**src/rtl/multicycle_sequencer.sv**
```systemverilog
// Multi-cycle control sequencer: fetch/decode/execute/mem/writeback with bus timeouts,
// illegal-control trap and retired-instruction counter. Strobes are Moore-decoded from state.
module multicycle_sequencer #(
  parameter int MEM_TIMEOUT = 15,
  parameter int CNT_W       = 32
) (
  input  logic             clk,
  input  logic             reset,
  input  logic             imem_ready,
  input  logic             dmem_ready,
  input  logic             ctl_branch,
  input  logic             ctl_memread,
  input  logic             ctl_memwrite,
  input  logic             ctl_memtoreg,
  input  logic             ctl_regwrite,
  input  logic [1:0]       ctl_fetchpc,
  input  logic             branch_taken,
  output logic             imem_req,
  output logic             ir_load,
  output logic             dmem_req,
  output logic             dmem_we,
  output logic             wb_sel_mem,
  output logic             reg_we,
  output logic             pc_we,
  output logic [1:0]       pc_sel,
  output logic [2:0]       state,
  output logic [1:0]       err,
  output logic [CNT_W-1:0] instret
);

  typedef enum logic [2:0] {
    S_FETCH   = 3'd0,
    S_DECODE  = 3'd1,
    S_EXECUTE = 3'd2,
    S_MEM     = 3'd3,
    S_WB      = 3'd4,
    S_HALT    = 3'd7
  } state_e;

  localparam logic [1:0] ERR_NONE    = 2'b00;
  localparam logic [1:0] ERR_FETCH   = 2'b01;
  localparam logic [1:0] ERR_DMEM    = 2'b10;
  localparam logic [1:0] ERR_ILLEGAL = 2'b11;

  // Wait counter only has to reach MEM_TIMEOUT-1; the last value is the final allowed cycle.
  localparam bit              TO_EN       = (MEM_TIMEOUT > 0);
  localparam int              WAIT_W      = (MEM_TIMEOUT > 2) ? $clog2(MEM_TIMEOUT) : 1;
  localparam int              WAIT_LAST_I = (MEM_TIMEOUT > 0) ? MEM_TIMEOUT - 1 : 0;
  localparam logic [WAIT_W-1:0] WAIT_LAST = WAIT_W'(WAIT_LAST_I);

  state_e             state_q, state_d;
  logic [1:0]         err_q, err_d;
  logic [CNT_W-1:0]   instret_q, instret_d;
  logic [WAIT_W-1:0]  wait_q, wait_d;
  logic               timeout_hit;
  logic               illegal_ctl;
  logic               mem_op;

  assign timeout_hit = TO_EN && (wait_q == WAIT_LAST);
  assign illegal_ctl = ctl_memread & ctl_memwrite;
  assign mem_op      = ctl_memread | ctl_memwrite;

  always_comb begin
    state_d   = state_q;
    err_d     = err_q;
    instret_d = instret_q;
    wait_d    = '0;
    case (state_q)
      S_FETCH: begin
        if (imem_ready) begin
          state_d = S_DECODE;
        end else if (timeout_hit) begin
          state_d = S_HALT;
          err_d   = ERR_FETCH;
        end else if (TO_EN) begin
          wait_d = wait_q + 1'b1;
        end
      end
      S_DECODE: state_d = S_EXECUTE;
      S_EXECUTE: begin
        if (illegal_ctl) begin
          state_d = S_HALT;
          err_d   = ERR_ILLEGAL;
        end else if (mem_op) begin
          state_d = S_MEM;
        end else begin
          state_d = S_WB;
        end
      end
      S_MEM: begin
        if (dmem_ready) begin
          state_d = S_WB;
        end else if (timeout_hit) begin
          state_d = S_HALT;
          err_d   = ERR_DMEM;
        end else if (TO_EN) begin
          wait_d = wait_q + 1'b1;
        end
      end
      S_WB: begin
        instret_d = instret_q + 1'b1;
        state_d   = S_FETCH;
      end
      S_HALT: state_d = S_HALT;
      default: state_d = S_HALT;
    endcase
  end

  always_ff @(posedge clk) begin
    if (reset) begin
      state_q   <= S_FETCH;
      err_q     <= ERR_NONE;
      instret_q <= '0;
      wait_q    <= '0;
    end else begin
      state_q   <= state_d;
      err_q     <= err_d;
      instret_q <= instret_d;
      wait_q    <= wait_d;
    end
  end

  // Strobes are forced low for the whole reset cycle, even mid-access.
  always_comb begin
    imem_req   = 1'b0;
    ir_load    = 1'b0;
    dmem_req   = 1'b0;
    dmem_we    = 1'b0;
    wb_sel_mem = 1'b0;
    reg_we     = 1'b0;
    pc_we      = 1'b0;
    pc_sel     = 2'b00;
    if (!reset) begin
      case (state_q)
        S_FETCH: begin
          imem_req = 1'b1;
          ir_load  = imem_ready;
        end
        S_MEM: begin
          dmem_req = 1'b1;
          dmem_we  = ctl_memwrite;
        end
        S_WB: begin
          reg_we     = ctl_regwrite;
          wb_sel_mem = ctl_memtoreg;
          pc_we      = 1'b1;
          pc_sel     = (ctl_branch & ~branch_taken) ? 2'b00 : ctl_fetchpc;
        end
        default: ;
      endcase
    end
  end

  assign state   = state_q;
  assign err     = err_q;
  assign instret = instret_q;

endmodule

```
**config.mk**
```make
export PLATFORM = asap7
export DESIGN_NAME = multicycle_sequencer
export DESIGN_NICKNAME = d
export VERILOG_FILES = /design/src/rtl/multicycle_sequencer.sv
export SDC_FILE = /design/constraint.sdc
export NUM_CORES = 1
export LEC_CHECK = 0
export CELL_PAD_IN_SITES_DETAIL_PLACEMENT = 1
export CELL_PAD_IN_SITES_GLOBAL_PLACEMENT = 1
export CORE_AREA = 1 1 9.2 9.4
export CORNER = BC
export DETAILED_ROUTE_END_ITERATION = 10
export DIE_AREA = 0 0 10.2 10.4
export DONT_BUFFER_PORTS = 1
export PLACE_DENSITY = 0.92
export SLEW_MARGIN = 40
export SYNTH_ARGS = -nofsm -noshare
export SYNTH_HDL_FRONTEND = slang
export SYNTH_SLANG_ARGS = --single-unit
```
**constraint.sdc**
```tcl
# times in ps, capacitances in fF
create_clock -name clk -period 351 [get_ports clk]
set_clock_uncertainty 20 [all_clocks]
set_input_delay 70.2 -clock clk [delete_from_list [all_inputs] [get_ports clk]]
set_output_delay 70.2 -clock clk [all_outputs]
set_load 1 [all_outputs]
```
**asap7_excerpts/config.mk**
```make
# Some lines of asap7/config.mk
# A value set with ?= is a default, which the design's own settings replace.
export DONT_USE_CELLS          = *x1p*_ASAP7* *xp*_ASAP7*
export DONT_USE_CELLS          += SDF* ICG*
export MIN_ROUTING_LAYER       ?= M2
export MIN_CLK_ROUTING_LAYER   ?= M4
export MAX_ROUTING_LAYER       ?= M7
```
**asap7_excerpts/tech.lef**
```lef
# Some lines of asap7/lef/asap7_tech_1x_201209.lef
LAYER M1
  TYPE ROUTING ;
  DIRECTION VERTICAL ;
  PITCH 0.036 ;
  WIDTH 0.018 ;
END M1
LAYER M2
  TYPE ROUTING ;
  DIRECTION HORIZONTAL ;
  WIDTH 0.018 ;
  PITCH 0.045 0.036 ;
END M2
LAYER M3
  TYPE ROUTING ;
  DIRECTION VERTICAL ;
  PITCH 0.036 ;
  WIDTH 0.018 ;
END M3
LAYER M4
  TYPE ROUTING ;
  DIRECTION HORIZONTAL ;
  PITCH 0.048 ;
  WIDTH 0.024 ;
END M4
LAYER M5
  TYPE ROUTING ;
  DIRECTION VERTICAL ;
  PITCH 0.048 ;
  WIDTH 0.024 ;
END M5
LAYER M6
  TYPE ROUTING ;
  DIRECTION HORIZONTAL ;
  PITCH 0.064 ;
  WIDTH 0.032 ;
END M6
LAYER M7
  TYPE ROUTING ;
  DIRECTION VERTICAL ;
  PITCH 0.064 ;
  WIDTH 0.032 ;
  TYPE ROUTING ;
  DIRECTION VERTICAL ;
END M7
# Some lines of asap7/lef/asap7sc7p5t_28_R_1x_220121a.lef
SITE asap7sc7p5t
  CLASS CORE ;
  SIZE 0.054 BY 0.270 ;
END asap7sc7p5t
```
**asap7_excerpts/setRC.tcl**
```tcl
# Some lines of asap7/setRC.tcl
# kohm/um and fF/um, for estimates until the routed wires are extracted.
set_layer_rc -layer M2 -resistance 4.62311E-02 -capacitance 1.84542E-01
set_layer_rc -layer M3 -resistance 3.63251E-02 -capacitance 1.53955E-01
set_layer_rc -layer M4 -resistance 2.03083E-02 -capacitance 1.89434E-01
set_layer_rc -layer M5 -resistance 1.93005E-02 -capacitance 1.71593E-01
set_layer_rc -layer M6 -resistance 1.18619E-02 -capacitance 1.76146E-01
set_layer_rc -layer M7 -resistance 1.25311E-02 -capacitance 1.47030E-01
set_wire_rc -signal -resistance 3.23151E-02 -capacitance 1.73323E-01
set_wire_rc -clock -resistance 5.13971E-02 -capacitance 1.44549E-01
```
**asap7_excerpts/cells.lib**
```liberty
/* Parts of the Liberty data used for synthesis and timing (excerpt, values as in the source). It
   holds, for a selection of cell families, the type with the most total area after synthesis (run
   1). Some cells of the worst setup path after layout (run 1) are included. Some of that path's
   arcs have their delay table, in full. Units and nominal conditions, the same in each file, are
   given once. Other cells, attributes and tables are omitted. */
/* asap7/lib/NLDM/asap7sc7p5t_SIMPLE_RVT_FF_nldm_211120.lib.gz */
library (asap7sc7p5t_SIMPLE_RVT_FF_nldm_250407) {
  delay_model : table_lookup;
  capacitive_load_unit (1,ff);
  leakage_power_unit : "1pW";
  time_unit : "1ps";
  voltage_unit : "1V";
  nom_temperature : 0;
  nom_voltage : 0.77;
  operating_conditions (FF_0.77_0) {
    process : 1;
    temperature : 0;
    voltage : 0.77;
  }
  lu_table_template (delay_template_7x7) {
    variable_1 : input_net_transition;
    variable_2 : total_output_net_capacitance;
  }
  cell (AND2x2_ASAP7_75t_R) {
    area : 0.08748;
    cell_leakage_power : 91.3895;
    leakage_power () {
      value : 91.3895;
    }
    pin (Y) {
      direction : output;
      function : "(A * B)";
      max_capacitance : 92.16;
    }
    pin (A) {
      direction : input;
      capacitance : 0.565527;
      rise_capacitance : 0.565527;
      fall_capacitance : 0.554236;
    }
    pin (B) {
      direction : input;
      capacitance : 0.577011;
      rise_capacitance : 0.576139;
      fall_capacitance : 0.577011;
    }
  }
  cell (NAND2x1_ASAP7_75t_R) {
    area : 0.08748;
    pin (Y) {
      direction : output;
      function : "(!A) + (!B)";
      max_capacitance : 46.08;
      timing () {
        related_pin : "A";
        timing_sense : negative_unate;
        timing_type : combinational;
        cell_rise (delay_template_7x7) {
          index_1 ("5, 10, 20, 40, 80, 160, 320");
          index_2 ("0.72, 1.44, 2.88, 5.76, 11.52, 23.04, 46.08");
          values ( \
            "7.75494, 9.7572, 13.6493, 21.2951, 36.4812, 66.7706, 127.311", \
            "9.39398, 11.4082, 15.3268, 23.0008, 38.2052, 68.507, 129.047", \
            "12.2943, 14.6909, 18.764, 26.4519, 41.6977, 72.0438, 132.584", \
            "16.4925, 19.5726, 24.8797, 33.49, 48.736, 79.0879, 139.679", \
            "22.6271, 26.6672, 33.6571, 44.9163, 62.784, 93.2773, 153.858", \
            "31.9254, 37.2873, 46.4897, 61.2265, 84.8613, 121.191, 182.38", \
            "47.13, 54.009, 65.6682, 85.2453, 116.418, 164.373, 238.201" \
          );
        }
      }
    }
    pin (A) {
      direction : input;
      capacitance : 1.07898;
      rise_capacitance : 1.07898;
      fall_capacitance : 1.04531;
    }
    pin (B) {
      direction : input;
      capacitance : 1.08055;
      rise_capacitance : 1.07894;
      fall_capacitance : 1.08055;
    }
  }
  cell (OR3x1_ASAP7_75t_R) {
    area : 0.08748;
    cell_leakage_power : 72.8067;
    leakage_power () {
      value : 72.8067;
    }
    pin (Y) {
      direction : output;
      function : "(A) + (B) + (C)";
      max_capacitance : 46.08;
    }
    pin (A) {
      direction : input;
      capacitance : 0.653695;
      rise_capacitance : 0.653695;
      fall_capacitance : 0.652467;
    }
    pin (B) {
      direction : input;
      capacitance : 0.613187;
      rise_capacitance : 0.60146;
      fall_capacitance : 0.613187;
    }
    pin (C) {
      direction : input;
      capacitance : 0.646268;
      rise_capacitance : 0.633163;
      fall_capacitance : 0.646268;
    }
  }
  cell (XNOR2x2_ASAP7_75t_R) {
    area : 0.16038;
    cell_leakage_power : 154.365;
    leakage_power () {
      value : 154.365;
    }
    pin (Y) {
      direction : output;
      function : "(A * B) + (!A * !B)";
      max_capacitance : 92.16;
    }
    pin (A) {
      direction : input;
      capacitance : 1.08224;
      rise_capacitance : 1.07583;
      fall_capacitance : 1.08224;
    }
    pin (B) {
      direction : input;
      capacitance : 1.01434;
      rise_capacitance : 1.01434;
      fall_capacitance : 0.918217;
    }
  }
}
/* asap7/lib/NLDM/asap7sc7p5t_SEQ_RVT_FF_nldm_220123.lib */
library (asap7sc7p5t_SEQ_RVT_FF_nldm_220123) {
  lu_table_template (delay_template_7x7) {
    variable_1 : input_net_transition;
    variable_2 : total_output_net_capacitance;
  }
  cell (DFFHQNx1_ASAP7_75t_R) {
    area : 0.2916;
    leakage_power () {
      value : 150.698;
    }
    pin (QN) {
      direction : output;
      function : "IQN";
      max_capacitance : 46.08;
      timing () {
        related_pin : "CLK";
        timing_sense : non_unate;
        timing_type : rising_edge;
        cell_fall (delay_template_7x7) {
          index_1 ("5, 10, 20, 40, 80, 160, 320");
          index_2 ("0.72, 1.44, 2.88, 5.76, 11.52, 23.04, 46.08");
          values ( \
            "32.221, 35.789, 41.5655, 50.4255, 65.2031, 92.4605, 145.878", \
            "33.746, 37.3171, 43.095, 51.954, 66.7169, 93.9906, 147.409", \
            "36.461, 40.0331, 45.8049, 54.6668, 69.46, 96.7046, 150.123", \
            "40.3932, 43.9543, 49.7248, 58.5865, 73.3693, 100.627, 154.045", \
            "45.564, 49.1282, 54.8955, 63.7651, 78.5317, 105.809, 159.231", \
            "52.3004, 55.8437, 61.6145, 70.4879, 85.2735, 112.537, 165.966", \
            "60.604, 64.1543, 69.9242, 78.7897, 93.5819, 120.861, 174.31" \
          );
        }
      }
    }
    pin (CLK) {
      direction : input;
      capacitance : 0.52201;
      rise_capacitance : 0.517449;
      fall_capacitance : 0.52201;
    }
    pin (D) {
      direction : input;
      capacitance : 0.62135;
      rise_capacitance : 0.62135;
      fall_capacitance : 0.619256;
    }
    ff (IQN,IQNN) {
      clocked_on : "CLK";
      next_state : "!D";
    }
  }
}
```
* Cells and area after synthesis (run 1), for the excerpt's cell types
Cells by type:
- DFFHQNx1 | count 41, area of all instances 11.956 µm²
- OR3x1 | count 33, area of all instances 2.887 µm²
- XNOR2x2 | count 14, area of all instances 2.245 µm²
- AND2x2 | count 25, area of all instances 2.187 µm²
- NAND2x1 | count 5, area of all instances 0.437 µm²
- other types (22) | count 156, area of all instances 14.011 µm²
- all cells | count 274, area of all instances 33.724 µm²

* Cell delays on the worst setup path of the routed design (run 1)
Loads are pin plus wire capacitance. Wire resistance can move a delay away from a plain table lookup.
Launch: path type register to output, clock arrival at the launching flip-flop 38.9 ps
Arcs:
- DFFHQNx1 | arc CLK -> QN, edges rise -> fall, input wire delay 0.0 ps, input slew 25.8 ps, output load 9.64 fF, arc delay 65.3 ps
- NAND2x1 | arc A -> Y, edges fall -> rise, input wire delay 0.3 ps, input slew 59.6 ps, output load 9.39 fF, arc delay 49.1 ps
- OR2x2 | arc B -> Y, edges rise -> rise, input wire delay 0.8 ps, input slew 70.8 ps, output load 3.35 fF, arc delay 28.7 ps
- NOR2x1 | arc B -> Y, edges rise -> fall, input wire delay 0.2 ps, input slew 14.9 ps, output load 4.06 fF, arc delay 16.6 ps
- OA211x2 | arc C -> Y, edges fall -> fall, input wire delay 0.6 ps, input slew 24.7 ps, output load 1.24 fF, arc delay 33.2 ps
End of the path: arrival 233.8 ps, data required time 260.8 ps, slack 27.0 ps

==> impl_summary.md, run 1 <==
Hold path
The worst hold path passes through 2 cells. The startpoint identified for the worst hold timing path is reset. The destination of the worst hold path is state[1]. The worst hold path belongs to the class in -> reg.

Synthesis
By count the netlist is led by INVx1_ASAP7_75t_R, DFFHQNx1_ASAP7_75t_R, OR3x1_ASAP7_75t_R. In this run, synthesis produced a sequential element count of a little over 40. The cell count after synthesis is 274. In the synthesized netlist the dominant register cell turns out to be DFFHQNx1_ASAP7_75t_R. The synthesized netlist devotes 12.1% of its cell area to compound gates. The net count of the mapped netlist is around 290.

The adder-cell share of the synthesized area is 0%. Of all cell types, the one taking the most synthesized area is DFFHQNx1_ASAP7_75t_R. Summing the areas of all xor and xnor instances in the mapped netlist gives approximately 10% of the synthesized area. For this run, the number of Yosys warnings is 1. Sorting the synthesized cells by area gives the leading types as DFFHQNx1_ASAP7_75t_R, OR3x1_ASAP7_75t_R, XNOR2x2_ASAP7_75t_R, AND2x2_ASAP7_75t_R, OAI21x1_ASAP7_75t_R. After synthesis, the share of flip-flops with an asynchronous set or reset is 0%. After synthesis, the largest family of logic cells by area is simple AND/OR/NAND/NOR gates. The most frequent cell after synthesis is INVx1_ASAP7_75t_R.

After synthesis, the netlist uses 27 different library cells. After synthesis, the largest area contributor takes up between 30% and 40% of total cell area. The post-synthesis area per instance is ~0.12 um2. Summing every instance area after synthesis gives approximately 34 um2.

The synthesized netlist devotes around 34% of its cell area to simple gates. The share of the Yosys chip area taken by registers is 35.5%.

Setup path
The top fanout value on the critical path is 12. The internal reg-to-reg setup slack is just over 70 ps. In this run the critical register-to-register path is captured at instret[23].

The worst setup path is of the reg -> out kind. The critical path goes through NAND2x1 -> OR2x2 -> NOR2x1 -> OA211x2. The worst path arrival time is between 200 and 250 ps. The worst setup path is launched from a flop. The cell type of the slowest stage on the worst timing path is DFFHQNx1_ASAP7_75t_R. The cell depth of the worst flop-to-flop path is 5. The element type at the critical path end is an output port. For this run, the slowest stage of the critical path takes roughly 65 ps. The total buffers and inverters traversed by the critical path is 0. The timing startpoint of the critical path is state[0]. The kind of cell with the highest combined delay along the critical path is simple AND/OR/NAND/NOR gates.

The reg-to-reg startpoint is state[0]. The required arrival time at the worst endpoint is around 260 ps.

Global route
The global-route wire length before repair is roughly 1.0 mm. Summed over all layers, the global routing overflow is 0. Entering global routing, the biggest net connects 25 pins. The via count of the first global-routing pass is approximately 2200. The overall track demand over capacity in global routing is 7.54%.

Cells and area
Counting the fill cells in the layout gives 473. The antenna diode count is 0. The post-layout utilization of the core is a little over half. For this run, the post-layout net count is roughly 290. The area of combinational cells with multiple inputs is between 15 and 20 um2.

The storage element area is roughly 12 um2. The area overhead of the layout relative to synthesis is 6.22%. Cells with a size suffix above 1 make up 27.5% of the layout.

STA
Measured against its own limit, the worst slew margin works out to between 70 and 80%. The maximum clock frequency is about 3 GHz. The routed design could run at a clock period as short as around 320 ps. The setup TNS after final layout is 0 ps. Setup violations remaining at the end of the flow were counted as 0. The transition at the pin with the smallest max-transition slack is around 76 ps. Setup repair after global routing left no endpoint under its margin. The count of final max-slew check failures was 0.

The final critical path takes up approximately 92% of the cycle. The number of hold violations in the final report came to 0.

CTS
The clock transition at the register clock pins on the worst setup and hold paths after CTS is 27 ps. For this design, the sink count on the clock tree is 41. The number of H-tree levels is 2.

The number of post-CTS setup repair buffers is 0. TritonCTS built the clock tree. The number of clock buffers added by TritonCTS is 5. The maximum number of buffers from clock root to sink is 2. CTS placed an instance of BUFx2_ASAP7_75t_R at the clock tree root. The clock reaches the later pin of the worst-skew pair after around 40 ps. The number of hold buffers added after CTS was 2. After clock tree synthesis, the repair step resized 0 gates.

Route
Summed over all layers, the routed wires come to 650 um. The number of iterations in the first detailed-routing pass is 4. The first routing iteration left between 50 and 60 violations. The total via count in the routed design is around 2300.

In the routed layout, each cell is associated on average with a via count of 6.89. In the routed design, unresolved DRC markers number 0. The number of nets with antenna violations after routing is 0. The routed length per placed instance is roughly 1.9 um.

Power
The power density over the cells is 9340 nW/um2. The leakage power total is approximately 22 nW. The worst-case vdd ir drop is 2720 uV. The design draws roughly 0.33 mW.

Placement
Summed over all nets, the half-perimeter wirelength after detailed placement is 504 um. The placer congestion estimate is between 0.5 and 0.6. In this run the tool buffered the top-level ports with 0 buffer cells.

Die
The starting utilization of the core area is about half. Measured along the x axis, the die boundary spans approximately 10 um. The I/O pin total is 58. The floorplan step defined a die boundary enclosing about 110 um2. The core outline area is about 66 um2.

In this run the core area contains 30 standard-cell rows. Measured along the y axis, the die boundary spans ~10 um.

Job
The tool flagged a number of max-cap violations equal to 0.

Run status
The run finished with clean final reports.
## flip-flops by register name, indices dropped and copies added, names as in the netlist
register	count
instret	32
wait_q	4
state	3
err	2
## cell families after synthesis
kind of cell / after synthesis
buffers and inverters: 53
XOR/XNOR: 21
flip-flops: 41
AND/OR/NAND/NOR: 124
AO/OA/AOI/OAI: 35
## power breakdown
part           internal [mW]  switching (mW)  leakage [nW]
combinational         0.0187          0.0205          14.7
sequential             0.180         0.00477          6.75
clock                 0.0522          0.0585         0.620
## metal layers
layer | vias to the layer above | track usage (%) | wire (um)
M7 | - | 0 | 0
M6 | 0 | 0 | 0
M5 | 0 | 2.31 | 29
M4 | 38 | 4.48 | 77
M3 | 115 | 14.8 | 302
M2 | 1243 | 15.4 | 240
M1 | 920 | - | -
## metrics by stage
step,setup slack [ps],std cells,hold slack [ps],instance area [um2]
after floorplan,93.0,274,23.7,33.7
after global placement,73.8,326,26.0,34.8
after detailed placement,71.9,326,25.5,34.8
after CTS,25.5,336,14.4,35.8
after global routing,15.1,336,13.2,35.8
final,27.0,336,15.0,35.8
## cells in the final DEF (no fill, tap or decap), types with 5 or more instances in the layout
cell type	n
OR5x1_ASAP7_75t_R	11
XNOR2x2_ASAP7_75t_R	14
XNOR2x1_ASAP7_75t_R	5
OAI21x1_ASAP7_75t_R	17
BUFx2_ASAP7_75t_R	7
OR2x2_ASAP7_75t_R	11
AND2x2_ASAP7_75t_R	25
AO21x1_ASAP7_75t_R	5
OR4x1_ASAP7_75t_R	15
DFFHQNx1_ASAP7_75t_R	41
AND3x1_ASAP7_75t_R	15
NAND2x1_ASAP7_75t_R	5
OR3x1_ASAP7_75t_R	33
INVx1_ASAP7_75t_R	43
## worst reg2reg max path: cells and delay by family, from the launching register on
kind	cells	stage delay [ps]
DFF	1	67
AOI/OAI and AO/OA	1	21
and+or+nand+nor	4	164
## final cells by class
| type | count | share of cell area [%] |
|---|---|---|
| Multi-Input combinational cell | 180 | 53.3 |
| Sequential cell | 41 | 33.4 |
| Inverter | 43 | 5.25 |
| Tap cell | 60 | 4.88 |
| Clock buffer | 8 | 2.32 |
| Timing Repair Buffer | 4 | 0.895 |
## how the worst max path moves through the flow
stage | slack [ps] | cells past startpoint | endpoint
6_report | 27 | 4 | pc_sel[0]
5_1_grt | 15 | 4 | pc_sel[1]
4_1_cts | 25 | 4 | pc_sel[1]
3_5_place_dp | 72 | 5 | instret[23]
3_3_place_gp | 74 | 4 | pc_sel[1]
2_1_floorplan | 93 | 5 | ir_load
Power figures use the tool's default switching activity.
==> run 2, diff against run 1 <==
Settings changed: ABC_AREA set to 1, CORE_AREA 1 1 9.2 9.4 to 1 1 10.2 10.4, DIE_AREA 0 0 10.2 10.4 to 0 0 11.2 11.4, PLACE_DENSITY 0.92 to 0.93.
==> impl_summary.md, run 2 <==
Synthesis
The post-synthesis compound-gate area fraction came to 15.3% (+3.2 points). The most frequent cell after synthesis is NOR2x1_ASAP7_75t_R. The cell count after synthesis came to 376 (+37%).

The commonest cells after synthesis are NOR2x1_ASAP7_75t_R, INVx1_ASAP7_75t_R, NAND2x1_ASAP7_75t_R. The adder-cell share of the synthesized area is 0% (unchanged). By area the synthesized netlist is led by DFFHQNx1_ASAP7_75t_R, NOR2x1_ASAP7_75t_R, NAND2x1_ASAP7_75t_R, AND2x2_ASAP7_75t_R, INVx1_ASAP7_75t_R.

After synthesis, the largest family of logic cells by area is simple AND/OR/NAND/NOR gates. DFFHQNx1_ASAP7_75t_R takes more of the synthesized area than any other cell. The dominant register cell in the synthesized netlist is DFFHQNx1_ASAP7_75t_R. The net count of the mapped netlist is 388 (+36%). The share of flip-flops with an asynchronous set or reset after synthesis is 0% (unchanged). The count of synthesis-stage warnings from yosys is 1 (unchanged). The post-synthesis area per instance is 0.112 um2 (-8.8%). The post-synthesis sequential area ratio came to 28.3% (-7.1 points). The post-synthesis sequential element count is 41 (unchanged). The post-synthesis simple-gate area fraction is 48.1% (+14 points). The distinct cell type count after synthesis is 25 (-7.4%). The synthesized cell area is 42.2 um2 (+25%). The share of the synthesized area in the top cell type is 28.3% (-7.1 points).

The xor and xnor fraction of the mapped netlist area is 0.380% (-9.8 points).

Cells and area
The final cell count without fillers is 445 (+32%). The filler cell count in the final layout is 624 (+32%). The fraction of final layout cells with drive strength greater than 1 is 15.6% (-12 points).

The antenna diode count is 0 (unchanged). The flip-flop count of the largest register, all copies and words added came to 32 (unchanged). The area of combinational cells with multiple inputs came to 26.9 um2 (+41%).

The post-layout utilization of the core is 53.3% (-0.93 points). The area overhead of the layout relative to synthesis is 5.80%. The top cell types in the final layout, fill and taps aside, are NOR2x1_ASAP7_75t_R, INVx1_ASAP7_75t_R, NAND2x1_ASAP7_75t_R. The most common library cell in the layout ignoring fill and taps is NOR2x1_ASAP7_75t_R. The number of nets in the finished design is 388 (+35%). The storage element area came to 12.0 um2 (unchanged).

Die
The core outline area is 83.8 um2 (+27%). The number of rows created at floorplan is 34 (+13%). The I/O pin total came to 58 (unchanged).

The starting utilization of the core area was 50.4% (-0.68 points). The horizontal die dimension is 11.2 um (+9.8%). The die span in y is 11.4 um (+9.6%).

The die area came to 128 um2 (+20%).

Route
The ratio of routed vias to standard cells is 6.54 (-5.1%). The M3 wire length is 423 um (+40%). The post-route DRC violation count is 0 (unchanged). The wire length the detailed router placed on M2 was 321 um (+34%).

The M4 layer wire length in the routed design came to 77 um (unchanged). The initial DRC count is 52 (unchanged). The total via count in the routed design was 2911 (+26%). The routed length per placed instance came to 1.91 um (-1.0%).

The final routed wirelength across all metal layers is 852 um (+31%). The number of iterations in the first detailed-routing pass was 3 (-1). The number of nets with antenna violations after routing was 0 (unchanged).

Power
The net switching fraction of the power is 36.7% (+12 points). The total net switching power came to 0.184 mW (+120%). The internal power is 0.317 mW (+26%). The logic gate share of total power is 32.9% (+21 points). The worst-case vdd ir drop is 2730 uV (about the same). The share of power burned in the clock network is 25.8% (-7.3 points). The leakage power total is 24.1 nW (+9.2%). The power density over the cells is 11200 nW/um2 (+20%). The fraction of power consumed by sequential logic is 41.4% (-14 points).

STA
The count of final max-slew check failures was 0 (unchanged). The time the final worst path needs with I/O delays and setup is 275 ps (-48.5 ps). The number of hold violations in the final report is 0 (unchanged). The setup TNS after final layout is 0 ps (unchanged).

The setup slack of the critical path after layout came to 75.5 ps (+48.5 ps). The maximum clock frequency is 3.63 GHz (+18%). The number of failing setup endpoints in the final timing report is 0 (unchanged). Setup repair after global routing left no endpoint under its margin. The final critical-path share of the clock period is 78.5% (-14 points). The final hold slack is 1.89 ps (-13.1 ps). The worst slew margin relative to its limit came to 74.2% (-2.1 points). The transition at the pin with the smallest max-transition slack is 82.7 ps (+6.79 ps).

Setup path
The critical path in this run is classified as reg -> out. The worst setup path is launched from a flop. The worst path arrival time is 185 ps (-48 ps). The required arrival time at the worst endpoint came to 261 ps (about the same). The top fanout value on the critical path is 10 (-2). The total buffers and inverters traversed by the critical path was 0 (unchanged). The delay of the slowest cell on the worst path was 54 ps (-11 ps).

The slowest stage of the critical path is the DFFHQNx1_ASAP7_75t_R cell. The top cell family by delay on the critical path is simple AND/OR/NAND/NOR gates. STA classifies the critical path endpoint as an output port. The critical path goes through NAND2x2 -> NOR2x2 -> AND2x2 -> AND3x1.

CTS
The number of H-tree levels is 2 (unchanged). The clock transition at the register clock pins on the worst setup and hold paths after CTS is 31 ps (+4 ps). The clock root buffer master is BUFx2_ASAP7_75t_R.

The CTS buffer count is 5 (unchanged). The number of sinks on the clock net is 41 (unchanged). The number of post-CTS setup repair buffers is 0 (unchanged). The maximum number of buffers from clock root to sink is 2 (unchanged).

The CTS tree is done. The clock insertion delay at the later pin of the skew report is 42 ps (+2 ps).

Global route
The leftover overflow at the end of global routing is 0 (unchanged). The global-route wire length before repair is 1.38 mm (+34%). The overall track demand over capacity in global routing is 8.37% (+0.83 points). The pin count of the biggest net entering global routing is 15 (-40%). The via count of the first global-routing pass was 2902 (+32%).

Hold path
In this run the worst hold path is classified as in -> reg.

Placement
The placer congestion estimate came to 0.540 (+5.4%). The half-perimeter wire length of the detailed placement result is 699 um (+39%). The total instance count after detailed placement is 435 (+33%).

The number of port buffers was 0 (unchanged). The post-place setup slack is 101 ps (+29.5 ps).

Run status
The flow ran to the end, and the final reports show no timing, DRC or antenna violations.

Job
The reported max-cap violation count was 0 (unchanged).
run 2: changes by cell type after synthesis, sizes merged, moves of 13 or more:
cell / change
NOR2: +76
NAND2: +49
OR3: -33
XNOR2: -19
INV: +15
NAND3: +15
OR4: -14
AOI21: +13
run 2: final timing paths:
check,startpoint,to,slack [ps],cells after the start
worst max-delay path,state[1],pc_sel[1],76,4
worst min-delay path,reset,instret[7],2,1
worst max register to register,state[1],instret[15],114,7
worst min register to register,instret[14],instret[14],24,1
run 2: cell families after synthesis:
logic type	after synthesis
buffers and inverters	68
AOI/OAI and AO/OA	57
xor gates and xnor gates	1
and+or+nand+nor	209
DFF	41
run 2: final cells by class:
| class | count | area share (%) |
|---|---|---|
| clock buffer | 7 | 2.06 |
| multi-input combinational | 267 | 60.3 |
| inverter | 58 | 5.78 |
| sequential | 41 | 26.8 |
| clock inverter | 1 | 0.163 |
| tap | 68 | 4.44 |
| timing repair buffer | 3 | 0.522 |
run 2: power by group through the flow:
stage	Clock [mW]	Sequential [mW]	Combinational (mW)
global placement	0	0.214	0.160
floorplan	0	0.209	0.158
global route	0.135	0.208	0.171
detailed placement	0	0.214	0.163
CTS	0.131	0.207	0.165
finish	0.129	0.207	0.164
run 2: stage by stage:
stage	power (mW)	area (um2)
floorplan	0.367	42.2
global route	0.514	44.7
finish	0.501	44.7
detailed placement	0.378	43.5
CTS	0.503	44.6
global placement	0.374	43.5
run 2: layer usage:
layer / global-route usage [%] / vias to the layer above / part of all wire (%)
M7: 0 / - / 0
M6: 0 / 0 / 0
M5: 2.29 / 0 / 3.4
M4: 2.89 / 37 / 9.0
M3: 17.1 / 146 / 50
M2: 18.3 / 1557 / 38
M1: - / 1171 / -
run 2: timing repair:
| item | in CTS | in global routing |
|---|---|---|
| hold buffers | 1 | 1 |
| resized for setup | 0 | 0 |
| hold endpoints to repair | 7 | 1 |
==> run 3, diff against run 2 <==
Settings changed: CORE_AREA 1 1 10.2 10.4 to 1 1 10.9 11.1, DIE_AREA 0 0 11.2 11.4 to 0 0 11.9 12.1, PLACE_DENSITY 0.93 to 0.86.
Clock period 351 ps to 250 ps, I/O delays scaled along.
==> impl_summary.md, run 3 (same netlist as run 2, synthesis figures left out) <==
Setup path
The capturing element of the worst setup path is dmem_we. The cell count along the critical path came to 4 (unchanged). STA classifies the critical path endpoint as an output port. The timing startpoint of the critical path is state[1]. The delay of the slowest cell on the worst path is 50 ps (-4 ps).

The cell type of the slowest stage on the worst timing path is DFFHQNx2_ASAP7_75t_R. The category of the most critical setup path is reg -> out. The signal on the critical path passes through BUFx3 -> INVx1 -> AND3x4 -> AND3x1. In this run the critical register-to-register path is launched from state[0]. The cell depth of the worst flop-to-flop path came to 8 (+1). The worst path arrival time is 170 ps (-15 ps). The total buffers and inverters traversed by the critical path is 2 (+2). The reg-to-reg endpoint is instret[8]. The top fanout value on the critical path is 5 (-5). The internal reg-to-reg setup slack is 11 ps (-102 ps). The worst setup path is launched from a flop.

Among cell families on the critical path, the largest total delay comes from flip-flops. The required arrival time at the worst endpoint is 180 ps (-81 ps).

Die
The horizontal die dimension is 11.9 um (+6.3%). The number of rows created at floorplan is 37 (+8.8%). The die span in y came to 12.1 um (+6.1%).

The die area is 144 um2 (+13%). The core outline area was 98.2 um2 (+17%). The starting utilization of the core area is 43.0% (-7.4 points). The I/O pin total is 58 (unchanged).

Route
The M3 wire length is 433 um (+2.4%). The routed length per placed instance is 1.88 um (-1.9%). The initial DRC count is 74 (+42%).

The post-route DRC violation count is 0 (unchanged). The number of nets with antenna violations after routing is 0 (unchanged). The M4 layer wire length in the routed design came to 67 um (-13%). The ratio of routed vias to standard cells is 6.26 (-4.3%). The number of iterations in the first detailed-routing pass is 3 (unchanged). The final routed wirelength across all metal layers was 853 um (+0.12%).

The wire length the detailed router placed on M2 is 317 um (-1.2%). The total via count in the routed design is 2842 (-2.4%).

CTS
The clock insertion delay at the later pin of the skew report is 41 ps (about the same). The CTS tree is done. The maximum number of buffers from clock root to sink was 2 (unchanged). The CTS buffer count came to 5 (unchanged).

The clock root buffer master is BUFx2_ASAP7_75t_R. The number of H-tree levels is 2 (unchanged). The clock transition at the register clock pins on the worst setup and hold paths after CTS was 27 ps (-4 ps).

The number of sinks on the clock net is 41 (unchanged).

STA
The number of failing setup endpoints in the final timing report was 0 (unchanged). The worst slew margin relative to its limit is 76.7% (+2.5 points). The number of hold violations in the final report was 0 (unchanged).

Based on the critical path, the design can be clocked at up to about 4.2 GHz. The transition at the pin with the smallest max-transition slack was 74.5 ps (-8.12 ps). The count of final max-slew check failures was 0 (unchanged). Setup repair after global routing left no endpoint under its margin. The time the final worst path needs with I/O delays and setup is about 240 ps. Dividing the final minimum period by the clock period gives 96.1%.

The setup TNS after final layout is 0 ps (unchanged).

Placement
The placer congestion estimate was 0.571 (+5.7%). The number of port buffers came to 0 (unchanged). The half-perimeter wire length of the detailed placement result is 706 um (+1.1%).

Cells and area
From synthesis to final layout, the design area changed by 6.63%. The fraction of final layout cells with drive strength greater than 1 was 17.6% (+2.0 points). The filler cell count in the final layout is 687 (+10%). The post-layout utilization of the core is 45.8% (-7.5 points).

Leaving out fill and tap cells, the most frequent cell in the layout is NOR2x1_ASAP7_75t_R. The number of nets in the finished design is 392 (+1.0%). The antenna diode count was 0 (unchanged). In the layout the commonest cells are NOR2x1_ASAP7_75t_R, INVx1_ASAP7_75t_R, NAND2x1_ASAP7_75t_R. The storage element area came to 12.0 um2 (+0.24%). The area of combinational cells with multiple inputs is 27.1 um2 (+0.87%). The flip-flop count of the largest register, all copies and words added is 32 (unchanged).

Run status
The flow ran to the end, and the final reports show no timing, DRC or antenna violations.

Power
The fraction of power consumed by sequential logic is 43.6% (+2.2 points). The leakage power total is 24.4 nW (+0.94%). The logic gate share of total power is 37.9% (+5.0 points). The net switching fraction of the power is 39.0% (+2.3 points). The share of power burned in the clock network is 18.5% (-7.3 points).

The total net switching power came to 0.260 mW (+41%). The internal power is 0.406 mW (+28%). The power density over the cells came to 14800 nW/um2 (+32%). The worst-case vdd ir drop is 3330 uV (+22%).

Hold path
The source of the worst hold timing path is imem_ready. In this run the worst hold path is classified as in -> reg.

Job
The reported max-cap violation count was 0 (unchanged).

Global route
The pin count of the biggest net entering global routing is 18 (+3). The leftover overflow at the end of global routing is 0 (unchanged). The global-route wire length before repair came to 1.40 mm (+2.0%). The via count of the first global-routing pass is 2939 (+1.3%).

The overall track demand over capacity in global routing is 7.56% (-0.81 points).
==> run 3: changes by cell type in the layout (fill, tap and decap cells not counted), sizes merged <==
| cell | previous run | this run |
|---|---|---|
| BUF | 10 | 14 |
| INV | 59 | 58 |
==> run 3: layout make-up <==
type / instances / share of cell area, %
Clock buffer: 7 / 1.23
Inverter: 58 / 5.73
Multi-Input combinational cell: 267 / 60.3
Sequential cell: 41 / 26.6
Tap cell: 74 / 4.79
Timing Repair Buffer: 7 / 1.30
==> run 3: tightest hold or removal path: cells and delay by family <==
kind	cells	cell delay, ps
AND/OR/NAND/NOR	1	8
AO/OA/AOI/OAI	3	26
==> run 3: power groups by stage <==
stage / logic, mW / clock network [mW] / registers (mW)
final: 0.252 / 0.123 / 0.290
after global routing: 0.266 / 0.131 / 0.292
after CTS: 0.249 / 0.125 / 0.290
after detailed placement: 0.233 / 0 / 0.301
after global placement: 0.229 / 0 / 0.300
after floorplan: 0.222 / 0 / 0.293
==> run 3: worst min-delay path by stage <==
stage	end	depth (start not counted)
2_1_floorplan	instret[14]	1
3_3_place_gp	instret[14]	1
3_5_place_dp	instret[14]	1
4_1_cts	err[1]	4
5_1_grt	state[0]	3
6_report	err[1]	4
==> run 3: per-layer routing <==
metal  up-vias  track usage, %  part of all wire [%]
M3         117            16.1                    51
M1        1178               -                     -
M6           0               0                     0
M4          43            2.73                   7.9
M7           -               0                     0
M5           0            2.13                   4.1
M2        1504            15.7                    37
==> run 3: timing repair <==
item | in CTS | in global routing
hold buffers | 2 | 0
endpoints found under the hold margin | 17 | 0
endpoints found under the setup margin | 4 | 5
resized for setup | 4 | 2
pin swaps | 2 | 1
setup buffers | 2 | 0
==> run 3: per-stage QoR <==
stage	worst slack (ps)	hold WS (ps)	std cells	cell area [um2]	power (mW)
finish	9.71	11.4	454	45.0	0.666
global route	2.53	11.9	454	45.0	0.689
CTS	1.65	9.74	455	44.9	0.664
detailed placement	29.1	24.2	444	44.0	0.534
global placement	35.2	23.2	444	44.0	0.529
floorplan	34.8	21.5	376	42.2	0.515
